## src/rtl/jtag_dr_demux_if.sv

```systemverilog
`default_nettype none
// +----------------------------------------------------------------------+
// | jtag_dr_demux_if : TAP-side strobes/data and user-side DR results    |
// | Rev 1.0                                                              |
// +----------------------------------------------------------------------+
interface jtag_dr_demux_if #(
  parameter int W = 8
);
  logic         TDI;
  logic         Sel;
  logic         CaptureDR;
  logic         ShiftDR;
  logic         UpdateDR;
  logic [W-1:0] CapIn;
  logic         ShiftOut1;
  logic         ShiftOut2;
  logic [W-1:0] UpdOut;
  logic         UpdValid;
  logic         LenErr;

  modport master (
    output TDI, Sel, CaptureDR, ShiftDR, UpdateDR, CapIn,
    input  ShiftOut1, ShiftOut2, UpdOut, UpdValid, LenErr
  );

  modport slave (
    input  TDI, Sel, CaptureDR, ShiftDR, UpdateDR, CapIn,
    output ShiftOut1, ShiftOut2, UpdOut, UpdValid, LenErr
  );
endinterface
`default_nettype wire

```

## src/rtl/jtag_dr_demux.sv

```systemverilog
`default_nettype none
// +----------------------------------------------------------------------+
// | jtag_dr_demux : routes TDI into BYPASS or a W-bit USER DR, with     |
// | Capture/Shift/Update, update strobe and shift-length checking.       |
// | Rev 1.0                                                              |
// +----------------------------------------------------------------------+
module jtag_dr_demux #(
  parameter int           W         = 8,
  parameter logic [W-1:0] RESET_VAL = '0,
  parameter bit           STRICT    = 1'b1
) (
  input  wire            TCK,
  input  wire            TRST_n,
  jtag_dr_demux_if.slave dr_if
);
  localparam int CW = $clog2(W + 2);
  localparam logic [CW-1:0] C_CNT_FULL = CW'(W);
  localparam logic [CW-1:0] C_CNT_OVER = CW'(W + 1);

  logic          bypass_q, bypass_d;
  logic [W-1:0]  shift_q,  shift_d;
  logic [CW-1:0] cnt_q,    cnt_d;
  logic [W-1:0]  upd_q,    upd_d;
  logic          valid_q,  valid_d;
  logic          lenerr_q, lenerr_d;

  always_comb begin
    bypass_d = bypass_q;
    shift_d  = shift_q;
    cnt_d    = cnt_q;
    upd_d    = upd_q;
    valid_d  = 1'b0;
    lenerr_d = lenerr_q;
    if (dr_if.CaptureDR) begin
      cnt_d    = '0;
      lenerr_d = 1'b0;
      if (dr_if.Sel) shift_d  = dr_if.CapIn;
      else           bypass_d = 1'b0;
    end else if (dr_if.ShiftDR) begin
      if (dr_if.Sel) begin
        shift_d = {dr_if.TDI, shift_q[W-1:1]};
        // Saturating at W+1 keeps an overrun distinguishable from an exact W.
        if (cnt_q != C_CNT_OVER) cnt_d = cnt_q + 1'b1;
      end else begin
        bypass_d = dr_if.TDI;
      end
    end else if (dr_if.UpdateDR && dr_if.Sel) begin
      if ((cnt_q == C_CNT_FULL) || !STRICT) begin
        upd_d   = shift_q;
        valid_d = 1'b1;
      end
      if (cnt_q != C_CNT_FULL) lenerr_d = 1'b1;
    end
  end

  always_ff @(posedge TCK or negedge TRST_n) begin
    if (!TRST_n) begin
      bypass_q <= 1'b0;
      shift_q  <= '0;
      cnt_q    <= '0;
      upd_q    <= RESET_VAL;
      valid_q  <= 1'b0;
      lenerr_q <= 1'b0;
    end else begin
      bypass_q <= bypass_d;
      shift_q  <= shift_d;
      cnt_q    <= cnt_d;
      upd_q    <= upd_d;
      valid_q  <= valid_d;
      lenerr_q <= lenerr_d;
    end
  end

  assign dr_if.ShiftOut1 = bypass_q;
  assign dr_if.ShiftOut2 = shift_q[0];
  assign dr_if.UpdOut    = upd_q;
  assign dr_if.UpdValid  = valid_q;
  assign dr_if.LenErr    = lenerr_q;
endmodule
`default_nettype wire
```

## src/flat_wrapper.sv

```systemverilog
// flat-port wrapper written by rule: the top's interface ports become plain ports
module jtag_dr_demux_flat 
#(
  parameter int           W         = 8,
  parameter logic [W-1:0] RESET_VAL = '0,
  parameter bit           STRICT    = 1'b1
)
  (TCK, TRST_n, dr_if_TDI, dr_if_Sel, dr_if_CaptureDR, dr_if_ShiftDR, dr_if_UpdateDR, dr_if_CapIn, dr_if_ShiftOut1, dr_if_ShiftOut2, dr_if_UpdOut, dr_if_UpdValid, dr_if_LenErr);
  jtag_dr_demux_if #(.W(W)) dr_if_i ();
  input  wire TCK;
  input  wire TRST_n;
  input wire logic [$bits(dr_if_i.TDI)-1:0] dr_if_TDI;
  input wire logic [$bits(dr_if_i.Sel)-1:0] dr_if_Sel;
  input wire logic [$bits(dr_if_i.CaptureDR)-1:0] dr_if_CaptureDR;
  input wire logic [$bits(dr_if_i.ShiftDR)-1:0] dr_if_ShiftDR;
  input wire logic [$bits(dr_if_i.UpdateDR)-1:0] dr_if_UpdateDR;
  input wire logic [$bits(dr_if_i.CapIn)-1:0] dr_if_CapIn;
  output wire logic [$bits(dr_if_i.ShiftOut1)-1:0] dr_if_ShiftOut1;
  output wire logic [$bits(dr_if_i.ShiftOut2)-1:0] dr_if_ShiftOut2;
  output wire logic [$bits(dr_if_i.UpdOut)-1:0] dr_if_UpdOut;
  output wire logic [$bits(dr_if_i.UpdValid)-1:0] dr_if_UpdValid;
  output wire logic [$bits(dr_if_i.LenErr)-1:0] dr_if_LenErr;
  assign dr_if_i.TDI = dr_if_TDI;
  assign dr_if_i.Sel = dr_if_Sel;
  assign dr_if_i.CaptureDR = dr_if_CaptureDR;
  assign dr_if_i.ShiftDR = dr_if_ShiftDR;
  assign dr_if_i.UpdateDR = dr_if_UpdateDR;
  assign dr_if_i.CapIn = dr_if_CapIn;
  assign dr_if_ShiftOut1 = dr_if_i.ShiftOut1;
  assign dr_if_ShiftOut2 = dr_if_i.ShiftOut2;
  assign dr_if_UpdOut = dr_if_i.UpdOut;
  assign dr_if_UpdValid = dr_if_i.UpdValid;
  assign dr_if_LenErr = dr_if_i.LenErr;
  jtag_dr_demux #(.W(W), .RESET_VAL(RESET_VAL), .STRICT(STRICT)) u_core (.TCK(TCK), .TRST_n(TRST_n), .dr_if(dr_if_i));
endmodule
```

## config.mk

```make
export PLATFORM = ihp-sg13g2
export DESIGN_NAME = jtag_dr_demux_flat
export DESIGN_NICKNAME = d
export VERILOG_FILES = /design/src/rtl/jtag_dr_demux_if.sv /design/src/rtl/jtag_dr_demux.sv /design/src/flat_wrapper.sv
export SDC_FILE = /design/constraint.sdc
export NUM_CORES = 1
export LEC_CHECK = 0
export BUFFER_PORTS_ARGS = -buffer_cell sg13g2_buf_2
export CAP_MARGIN = 20
export CORE_AREA = 20 20 83 86
export CTS_BUF_LIST = sg13g2_buf_16
export CTS_CLUSTER_DIAMETER = 50
export DETAILED_ROUTE_END_ITERATION = 12
export DIE_AREA = 0 0 103 106
export GPL_ROUTABILITY_DRIVEN = 0
export MAX_ROUTING_LAYER = Metal4
export PLACE_DENSITY = 0.82
export SLEW_MARGIN = 20
export SYNTH_ARGS = -nofsm -noshare
export SYNTH_HDL_FRONTEND = slang
export SYNTH_SLANG_ARGS = --single-unit
```

## constraint.sdc

```tcl
create_clock -name TCK -period 1.1 [get_ports TCK]
set_input_delay 0.275 -clock TCK [delete_from_list [all_inputs] [get_ports TCK]]
set_output_delay 0.275 -clock TCK [all_outputs]
set_load 0.02 [all_outputs]
```

==> results by group, run 1 <==
Floorplan
  • Initial core utilization: between 50% and 60%
  • Core box area: ~3800 sq um
  • Placement Rows: 16
  • Chip Height: about 110 microns
  • Die X: 103 microns
  • Die area: roughly 11000 sq um
  • I/O pins: 27
  • # Taps: 0

Layout
  • Fill count: approximately 180
  • Post-route cell area: around 2400 sq um
  • Commonest cells after routing, fill and taps aside: buf_2 (30), dfrbpq_1 (23), nor2b_1 (12), o21ai_1 (12)
  • Most common cell after layout, fill and taps aside: buf_2
  • Diode count: 0
  • FF+latch area: around 1100 sq um
  • Share of layout cells above drive strength 1: between 20% and 30%
  • Multi-input gate area: around 700 sq um
  • Area Overhead vs Synth: 26.6%
  • Final core utilization: between 60% and 70%
  • # nets final: between 150 and 200

Timing
  • Max Slew Vio Count: 0
  • Final setup viols: 0
  • Slew @ Worst Pin: just under 200 ps
  • RSZ-0062 raised after global routing: no
  • Max Clock Skew: approximately 0.83 ps
  • Max-fanout violation count: 0
  • Setup TNS: 0 ps
  • Max Clock Freq: between 1000 and 1500 MHz
  • Minimum clock period: 986 ps
  • Final Hold Fails: 0
  • Tcrit/Tclk final: ~90%
  • Rel. slew slack: just over 90%

Routing
  • DRC viols: 0
  • Post-route ant nets: 0
  • DRT iter0 DRCs: 42
  • Number of vias per cell: 5.57
  • Routed WL: approximately 3400 microns
  • Via count: 785
  • Avg WL per Cell: between 20 and 25 microns
  • Pre-antenna DRT Iters: 4

Critical path
  • WP data required: 1110 ps
  • Cells on worst reg2reg path: 4
  • Critical path arrival: 1000 ps
  • Worst R2R Start: u_core.cnt_q[3]
  • Worst-path maximum fanout: 8
  • CP startpoint kind: register
  • Crit Path Category: register to register
  • CP endpoint kind: register
  • Internal reg-to-reg setup slack: 110 ps
  • R2r endpoint: u_core.dr_if.UpdOut[7]

Pwr
  • Sequential share of power: about 54%
  • PwrDens: 935 nW/um^2
  • Peak VDD IR: around 0.012 V
  • Int Pwr: about 1.9 mW
  • Switching share of power: roughly 15%
  • NetSw: between 0.3 and 0.4 mW
  • Clock power share: approximately two fifths
  • Leakage: approximately 100 nW
  • Comb pwr share: under 10%

Synthesis
  • Average size of a mapped cell: roughly 19 sq um
  • Yosys reg bits: 23
  • Top cell type's share of synthesized area: about 59%
  • Synth cell types: 18
  • YS warnings: 1
  • Post-synthesis sequential area ratio: around three fifths
  • Post-Syn Nets: 117
  • Synth top area cells: dfrbpq_1 (59%), mux2_1 (9.5%), nor2b_1 (5.7%)
  • Post-synth top area cell: dfrbpq_1
  • Mapped cell area: ~1900 sq um
  • Post-synthesis cell count: around 100

CTS
  • PostCTS Resize Cnt: 0
  • Clock root cell: buf_16
  • Clock transition at path regs: 20 ps
  • CTS Sinks: 23
  • Number of buffers created by CTS: 5
  • H-tree levels: 2
  • CTS Buffer Depth: 2
  • Setup Buffers After CTS: 0
  • Skew-Pair Late Insertion Delay: 130 ps
  • CTS Hold Bufs: 0
  • TritonCTS clock tree: done

Place
  • Post-place instance area: 2190 sq um
  • Port Buf Inserts: 26
  • Placed wire-length estimate: about 2900 microns

Min path
  • Worst Hold Endpoint: u_core.shift_q[2]
  • WHS Path Cells: 2
  • Hold crit path type: register to register
  • Hold Path Origin: u_core.shift_q[2]

Run
  • Max cap viols: 0

Global route
  • GR Overflow Total: 0
  • Number of global-route vias before repair: 830
  • Pin count of the biggest net entering global routing: 9
  • Initial antenna violation count: 0
  • Global-route wire length before repair: around 5500 microns
  • All-Layer GR Usage: 6.56%

Outcome
  • Status: finished, final reports clean
-- final cells by class --
class / instances / share of cell area [%]
Sequential cell: 23 / 46.6
Inverter: 4 / 0.900
Clock inverter: 1 / 0.225
Multi-Input combinational cell: 69 / 29.0
Clock buffer: 5 / 9.37
Timing Repair Buffer: 39 / 13.9
-- cell usage after synthesis --
| library cell | n |
|---|---|
| a22oi_1 | 1 |
| or4_1 | 1 |
| inv_1 | 4 |
| nor3_1 | 2 |
| o21ai_1 | 12 |
| buf_4 | 2 |
| nor2b_1 | 12 |
| nand2_1 | 11 |
| and2_1 | 2 |
| a21oi_1 | 11 |
| dfrbpq_1 | 23 |
| buf_2 | 2 |
| nand2b_1 | 1 |
| a21o_1 | 1 |
| mux2_1 | 10 |
| buf_1 | 2 |
| nor2_1 | 4 |
| nand4_1 | 1 |
-- through the flow --
step / power, mW / cells / hold slack [ps] / worst slack [ps]
6_report: 2.26 / 141 / 295 / 114
5_1_grt: 2.33 / 141 / 312 / 7.48
2_1_floorplan: 1.30 / 102 / 259 / 176
3_5_place_dp: 1.37 / 135 / 290 / 22.6
4_1_cts: 2.27 / 141 / 301 / 104
3_3_place_gp: 1.36 / 135 / 273 / 41.3
-- state kept, by name, indices dropped and copies added, names as in the netlist --
register and cells:
u_core.dr_if.UpdOut 8, u_core.dr_if.UpdValid 1, u_core.dr_if.LenErr 1, u_core.dr_if.ShiftOut1 1, u_core.cnt_q 4, u_core.shift_q 8
-- layer usage --
metal   GRT usage (%)  routed length, microns
Metal5              -                       0
Metal3           6.81                    1450
Metal2           12.8                    1910
Metal4              0                      65
-- power groups by stage --
stage          sequential, mW  combinational, mW  clock [mW]
2_1_floorplan            1.23             0.0719           0
3_3_place_gp             1.23              0.127           0
3_5_place_dp             1.23              0.136           0
4_1_cts                  1.22              0.137       0.913
5_1_grt                  1.23              0.152       0.946
6_report                 1.22              0.136       0.904
-- worst max-delay path: stages, from the launching register on --
cell and delay, ps:
dfrbpq_1 190, nor2b_1 180, nand4_1 170, buf_2 180
mux2_1 150
-- cells by family after synthesis --
logic type	synth area share, %
flops	58.9
mux	9.49
simple gates	15.1
buf+inv	4.36
compound gates	12.1
-- worst max-delay path by stage --
stage                                from                      to  slack, ps  depth (start not counted)
final                     u_core.cnt_q[3]  u_core.dr_if.UpdOut[7]        110                          4
after global routing      u_core.cnt_q[3]  u_core.dr_if.UpdOut[2]          7                          4
after CTS                 u_core.cnt_q[3]  u_core.dr_if.UpdOut[7]        100                          4
after detailed placement  dr_if_CaptureDR  u_core.dr_if.UpdOut[3]         20                          5
after global placement    dr_if_CaptureDR  u_core.dr_if.UpdOut[0]         40                          5
after floorplan           dr_if_CaptureDR         u_core.cnt_q[1]        180                          5
Note: power is estimated with default switching activity, not from simulation.
==> run 2, diff against run 1 <==
--- a/config.mk
+++ b/config.mk
@@ -15,6 +15,7 @@
 export GPL_ROUTABILITY_DRIVEN = 0
 export MAX_ROUTING_LAYER = Metal4
 export PLACE_DENSITY = 0.82
+export REMOVE_ABC_BUFFERS = 1
 export SLEW_MARGIN = 20
 export SYNTH_ARGS = -nofsm -noshare
 export SYNTH_HDL_FRONTEND = slang
==> run 2 against run 1 <==
  * Non-clock buffer count is the same
  * Count of clock-buffer cells in the layout is the same
  * Sequential power is essentially flat
  * Clock power is essentially flat
  * Critical endpoint is now u_core.dr_if.UpdOut[5]
==> results by group, run 2 (synthesized netlist as in run 1, its figures left out) <==
Critical path
  • Critical Path, Cell by Cell: nor2b_1 > nand4_1 > buf_2 > mux2_1 (unchanged)
  • Worst-path maximum fanout: 6 (was 8)
  • WP data required: 1120 ps (was 1110 ps)
  • Crit path launch: u_core.cnt_q[3] (unchanged)
  • CP endpoint kind: register (unchanged)
  • CP max stage cell: dfrbpq_1 (unchanged)
  • Critical path buffers and inverters: 1 (unchanged)
  • Crit Path Category: register to register (unchanged)
  • Worst R2R Start: u_core.cnt_q[3] (unchanged)
  • Crit-path max cell delay: 190 ps (about the same)
  • CP startpoint kind: register (unchanged)
  • Critical path arrival: 970 ps (was 1000 ps)
  • Top delay family on crit path: simple AND/OR/NAND/NOR gates (unchanged)

Timing
  • Max Slew Vio Count: 0 (unchanged)
  • Slew @ Worst Pin: 213 ps (was 195 ps)
  • Post-route worst setup slack: 148 ps (was 114 ps)
  • Rel. slew slack: 91.5% (was 92.2%)
  • Max Clock Skew: 0.796 ps (was 0.833 ps)
  • RSZ-0062 raised after global routing: no (unchanged)
  • Final Hold Fails: 0 (unchanged)
  • Worst hold margin: 288 ps (was 295 ps)
  • Final setup viols: 0 (unchanged)
  • Minimum clock period: 952 ps (was 986 ps)
  • Max Clock Freq: 1050 MHz (was 1010 MHz)
  • Max-fanout violation count: 0 (unchanged)
  • Tcrit/Tclk final: 86.5% (was 89.7%)

Pwr
  • Peak VDD IR: 0.00473 V (was 0.0117 V)
  • Leakage: 103 nW (about the same)
  • PwrDens: 931 nW/um^2 (was 935 nW/um^2)
  • Clock power share: 40.0% (was 39.9%)
  • NetSw: 0.337 mW (about the same)
  • Int Pwr: 1.93 mW (about the same)
  • Switching share of power: 14.9% (about the same)
  • Comb pwr share: 5.9% (was 6.0%)
  • Pwr Total: 2.26 mW (about the same)
  • Sequential share of power: 54.0% (was 54.1%)

CTS
  • PostCTS Resize Cnt: 0 (unchanged)
  • Setup Buffers After CTS: 0 (unchanged)
  • Clock root cell: buf_16 (unchanged)
  • TritonCTS clock tree: done (unchanged)
  • CTS Hold Bufs: 0 (unchanged)
  • Skew-Pair Late Insertion Delay: 130 ps (about the same)
  • H-tree levels: 2 (unchanged)
  • CTS Buffer Depth: 2 (unchanged)
  • Number of buffers created by CTS: 5 (unchanged)
  • Clock transition at path regs: 20 ps (about the same)
  • CTS Sinks: 23 (unchanged)

Routing
  • Number of vias per cell: 5.64 (was 5.57)
  • Post-route ant nets: 0 (unchanged)
  • DRT iter0 DRCs: 29 (was 42)
  • Avg WL per Cell: 22.9 microns (was 24.2 microns)
  • Routed WL: 3230 microns (was 3420 microns)
  • Pre-antenna DRT Iters: 4 (unchanged)
  • DRC viols: 0 (unchanged)
  • Via count: 795 (was 785)

Min path
  • Hold Path Origin: u_core.cnt_q[0] (was u_core.shift_q[2])
  • Hold crit path type: register to register (unchanged)

Global route
  • Number of global-route vias before repair: 815 (was 830)
  • All-Layer GR Usage: 6.42% (was 6.56%)
  • GR Overflow Total: 0 (unchanged)
  • Initial antenna violation count: 0 (unchanged)
  • Pin count of the biggest net entering global routing: 9 (unchanged)
  • Global-route wire length before repair: 5180 microns (was 5450 microns)

Floorplan
  • I/O pins: 27 (unchanged)
  • Die area: 10900 sq um (unchanged)
  • Chip Height: 106 microns (unchanged)
  • Placement Rows: 16 (unchanged)
  • Core box area: 3770 sq um (unchanged)
  • Die X: 103 microns (unchanged)
  • # Taps: 0 (unchanged)
  • Initial core utilization: 50.7% (unchanged)

Layout
  • # nets final: 157 (unchanged)
  • Fill count: 185 (was 183)
  • Layout Cells excl Fill: 141 (unchanged)
  • Diode count: 0 (unchanged)
  • Final core utilization: 64.5% (was 64.1%)
  • Most common cell after layout, fill and taps aside: buf_2 (unchanged)
  • Commonest cells after routing, fill and taps aside: buf_2 (28), dfrbpq_1 (23), nor2b_1 (12), o21ai_1 (12) (was buf_2 (30), dfrbpq_1 (23), nor2b_1 (12), o21ai_1 (12))
  • Area Overhead vs Synth: 27.2% (was 26.6%)
  • Share of layout cells above drive strength 1: 24.1% (was 24.8%)

Place
  • Placed wire-length estimate: 2590 microns (was 2870 microns)
  • Port Buf Inserts: 26 (unchanged)
  • Dpl cells: 135 (unchanged)
  • Pre-CTS WS: 47.2 ps (was 22.6 ps)

Run
  • Max cap viols: 0 (unchanged)

Outcome
  • Status: finished, final reports clean (unchanged)
## run 2: worst paths after layout
| path | cells after the start | endpoint | slack [ps] |
|---|---|---|---|
| worst min-delay path | 1 | u_core.cnt_q[0] | 290 |
| worst max register to register | 4 | u_core.dr_if.UpdOut[5] | 150 |
| worst min register to register | 1 | u_core.cnt_q[0] | 290 |
| max in group asynchronous | 2 | u_core.shift_q[5] | 480 |
| worst max-delay path | 4 | u_core.dr_if.UpdOut[5] | 150 |
| min in group asynchronous | 1 | u_core.shift_q[3] | 380 |
## run 2: area by class of cell
type                       count  area [sq um]  area share (%)
clock buffer                   5           227            9.32
clock inverter                 1          5.44           0.224
inverter                       4          21.8           0.895
multi-input combinational     69           702            28.9
sequential                    23          1130            46.3
timing repair buffer          39           350            14.4
## run 2: stage by stage
step	cell area (sq um)	TNS, ps
final	2430	0
after global placement	2200	0
after floorplan	1850	-1010
after global routing	2430	0
after detailed placement	2200	0
after CTS	2430	0
## run 2: layer usage
layer   track usage (%)  vias up  wire (microns)
Metal3             6.81       14            1450
Metal2             12.3      342            1730
Metal5                -        -               0
Metal1                -      439               -
Metal4                0        0              47
## run 2: power groups by stage
| stage | Combinational (mW) | Clock [mW] | Sequential, mW |
|---|---|---|---|
| after CTS | 0.136 | 0.926 | 1.22 |
| final | 0.135 | 0.907 | 1.22 |
| after detailed placement | 0.135 | 0 | 1.23 |
| after global placement | 0.130 | 0 | 1.23 |
| after floorplan | 0.0614 | 0 | 1.23 |
| after global routing | 0.151 | 0.957 | 1.23 |
==> run 3, diff against run 2 <==
--- a/config.mk
+++ b/config.mk
@@ -8,7 +8,6 @@
 export BUFFER_PORTS_ARGS = -buffer_cell sg13g2_buf_2
 export CAP_MARGIN = 20
 export CORE_AREA = 20 20 83 86
-export CTS_BUF_LIST = sg13g2_buf_16
 export CTS_CLUSTER_DIAMETER = 50
 export DETAILED_ROUTE_END_ITERATION = 12
 export DIE_AREA = 0 0 103 106
==> run 3 against run 2 <==
  * Flip-flop and latch count unchanged
  * Clock power fell by 71%
  * Power down 29%
  * Final cell count did not move
  * Maximum frequency shrank 0.93%
  * Cell area decreased by 7.5%
  * First-iteration DRC count rose by 38%
  * Critical path depth stayed put
  * Clock skew rose by 5.6 ps
  * Sequential share of layout area increased by 3.7 points
  * Count of clock-buffer cells in the layout unchanged
==> results by group, run 3 (synthesized netlist as in run 1, its figures left out) <==
Outcome
  • Status: finished, final reports clean (unchanged)

Critical path
  • CP max stage cell: dfrbpq_1 (unchanged)
  • WP data required: 1180 ps (was 1120 ps)
  • Worst R2R Start: u_core.cnt_q[3] (unchanged)
  • R2r endpoint: u_core.dr_if.UpdOut[5] (unchanged)
  • CP startpoint kind: register (unchanged)
  • Internal reg-to-reg setup slack: 140 ps (was 150 ps)
  • Crit Path Category: register to register (unchanged)
  • Worst-path maximum fanout: 6 (unchanged)
  • CP endpoint kind: register (unchanged)
  • Critical path buffers and inverters: 1 (unchanged)
  • Crit-path max cell delay: 210 ps (was 190 ps)
  • Critical path arrival: 1040 ps (was 970 ps)
  • Cells on worst reg2reg path: 4 (unchanged)
  • Instance count on the critical path: 4 (unchanged)
  • Top delay family on crit path: simple AND/OR/NAND/NOR gates (unchanged)
  • Critical Path, Cell by Cell: nor2b_1 > nand4_1 > buf_2 > mux2_1 (unchanged)

Run
  • Max cap viols: 0 (unchanged)

Layout
  • Most common cell after layout, fill and taps aside: buf_2 (unchanged)
  • Fill count: 198 (was 185)
  • # nets final: 157 (unchanged)
  • Commonest cells after routing, fill and taps aside: buf_2 (33), dfrbpq_1 (23), nor2b_1 (12), o21ai_1 (12) (was buf_2 (28), dfrbpq_1 (23), nor2b_1 (12), o21ai_1 (12))
  • Post-route cell area: 2250 sq um (was 2430 sq um)
  • Layout Cells excl Fill: 141 (unchanged)
  • Area Overhead vs Synth: 17.7% (was 27.2%)
  • Share of layout cells above drive strength 1: 24.1% (unchanged)
  • Diode count: 0 (unchanged)
  • Final core utilization: 59.7% (was 64.5%)

Timing
  • Slew @ Worst Pin: 213 ps (about the same)
  • Final setup viols: 0 (unchanged)
  • Rel. slew slack: 91.5% (about the same)
  • Max Slew Vio Count: 0 (unchanged)
  • Post-route worst setup slack: 139 ps (was 148 ps)
  • Max Clock Freq: 1040 MHz (was 1050 MHz)
  • Minimum clock period: 961 ps (was 952 ps)
  • Final Hold Fails: 0 (unchanged)
  • RSZ-0062 raised after global routing: no (unchanged)
  • Setup TNS: 0 ps (unchanged)
  • Tcrit/Tclk final: 87.3% (was 86.5%)
  • Max Clock Skew: 6.42 ps (was 0.796 ps)
  • Max-fanout violation count: 0 (unchanged)

CTS
  • TritonCTS clock tree: done (unchanged)
  • Skew-Pair Late Insertion Delay: 190 ps (was 130 ps)
  • PostCTS Resize Cnt: 0 (unchanged)
  • Setup Buffers After CTS: 0 (unchanged)
  • CTS Sinks: 23 (unchanged)
  • H-tree levels: 2 (unchanged)
  • CTS Buffer Depth: 2 (unchanged)
  • Clock transition at path regs: 70 ps (was 20 ps)
  • Number of buffers created by CTS: 5 (unchanged)
  • CTS Hold Bufs: 0 (unchanged)
  • Clock root cell: buf_2 (was buf_16)

Floorplan
  • Placement Rows: 16 (unchanged)
  • Initial core utilization: 50.7% (unchanged)
  • Die area: 10900 sq um (unchanged)
  • I/O pins: 27 (unchanged)
  • Core box area: 3770 sq um (unchanged)
  • Chip Height: 106 microns (unchanged)
  • # Taps: 0 (unchanged)
  • Die X: 103 microns (unchanged)

Global route
  • All-Layer GR Usage: 6.36% (was 6.42%)
  • GR Overflow Total: 0 (unchanged)
  • Global-route wire length before repair: 5170 microns (was 5180 microns)
  • Pin count of the biggest net entering global routing: 9 (unchanged)
  • Initial antenna violation count: 0 (unchanged)
  • Number of global-route vias before repair: 811 (was 815)

Pwr
  • Peak VDD IR: 0.00516 V (was 0.00473 V)
  • Leakage: 108 nW (was 103 nW)
  • Switching share of power: 16.2% (was 14.9%)
  • Int Pwr: 1.34 mW (was 1.93 mW)
  • Clock power share: 16.3% (was 40.0%)
  • PwrDens: 713 nW/um^2 (was 931 nW/um^2)
  • Sequential share of power: 75.3% (was 54.0%)
  • Comb pwr share: 8.4% (was 5.9%)
  • NetSw: 0.261 mW (was 0.337 mW)

Routing
  • Post-route ant nets: 0 (unchanged)
  • Pre-antenna DRT Iters: 4 (unchanged)
  • Via count: 789 (was 795)
  • Routed WL: 3220 microns (was 3230 microns)
  • Number of vias per cell: 5.60 (was 5.64)
  • Avg WL per Cell: 22.9 microns (about the same)
  • DRT iter0 DRCs: 40 (was 29)
  • DRC viols: 0 (unchanged)

Min path
  • WHS Path Cells: 3 (was 1)
  • Worst Hold Endpoint: u_core.dr_if.ShiftOut1 (was u_core.cnt_q[0])
  • Hold crit path type: input port to register (was register to register)
  • Hold Path Origin: dr_if_Sel (was u_core.cnt_q[0])

Place
  • Placed wire-length estimate: 2590 microns (unchanged)
  • Dpl cells: 135 (unchanged)
  • Port Buf Inserts: 26 (unchanged)
  • Pre-CTS WS: 47.2 ps (unchanged)
  • Post-place instance area: 2200 sq um (unchanged)
## run 3: per-layer routing
layer / GRT usage [%] / routed length, microns / vias to the layer above
Metal1: - / - / 439
Metal2: 12.0 / 1740 / 341
Metal3: 6.85 / 1450 / 9
Metal4: 0 / 38 / 0
Metal5: - / 0 / -
## run 3: area by class of cell
| class | count | area (sq um) | share of cell area, % |
|---|---|---|---|
| clock inverters | 1 | 5.44 | 0.242 |
| inverters | 4 | 21.8 | 0.967 |
| multi-input cells | 69 | 702 | 31.2 |
| repair buffers | 39 | 350 | 15.6 |
| clock buffers | 5 | 45.4 | 2.01 |
| flip-flops and latches | 23 | 1130 | 50.0 |
## run 3: worst register-to-register path: stages (launching register included)
cell      delay [ps]
dfrbpq_1         210
nor2b_1          180
nand4_1          150
buf_2            160
mux2_1           150
## run 3: per-stage QoR
stage	hold WS [ps]	power, mW
finish	264	1.61
detailed placement	285	1.37
CTS	254	1.62
global route	249	1.67
global placement	275	1.36
floorplan	259	1.29
## run 3: worst max-delay path by stage
stage / from / slack, ps / end
finish: u_core.cnt_q[3] / 140 / u_core.dr_if.UpdOut[5]
global route: u_core.cnt_q[3] / 60 / u_core.dr_if.UpdOut[5]
CTS: u_core.cnt_q[3] / 120 / u_core.dr_if.UpdOut[6]
detailed placement: dr_if_CaptureDR / 50 / u_core.shift_q[0]
global placement: dr_if_CaptureDR / 70 / u_core.dr_if.UpdOut[4]
floorplan: dr_if_CaptureDR / -140 / u_core.cnt_q[3]
## run 3: power by group through the flow
stage               clock network (mW)  registers [mW]  logic, mW
finish                           0.261            1.21      0.135
global route                     0.304            1.21      0.151
global placement                     0            1.23      0.130
CTS                              0.273            1.21      0.136
floorplan                            0            1.23     0.0614
detailed placement                   0            1.23      0.135
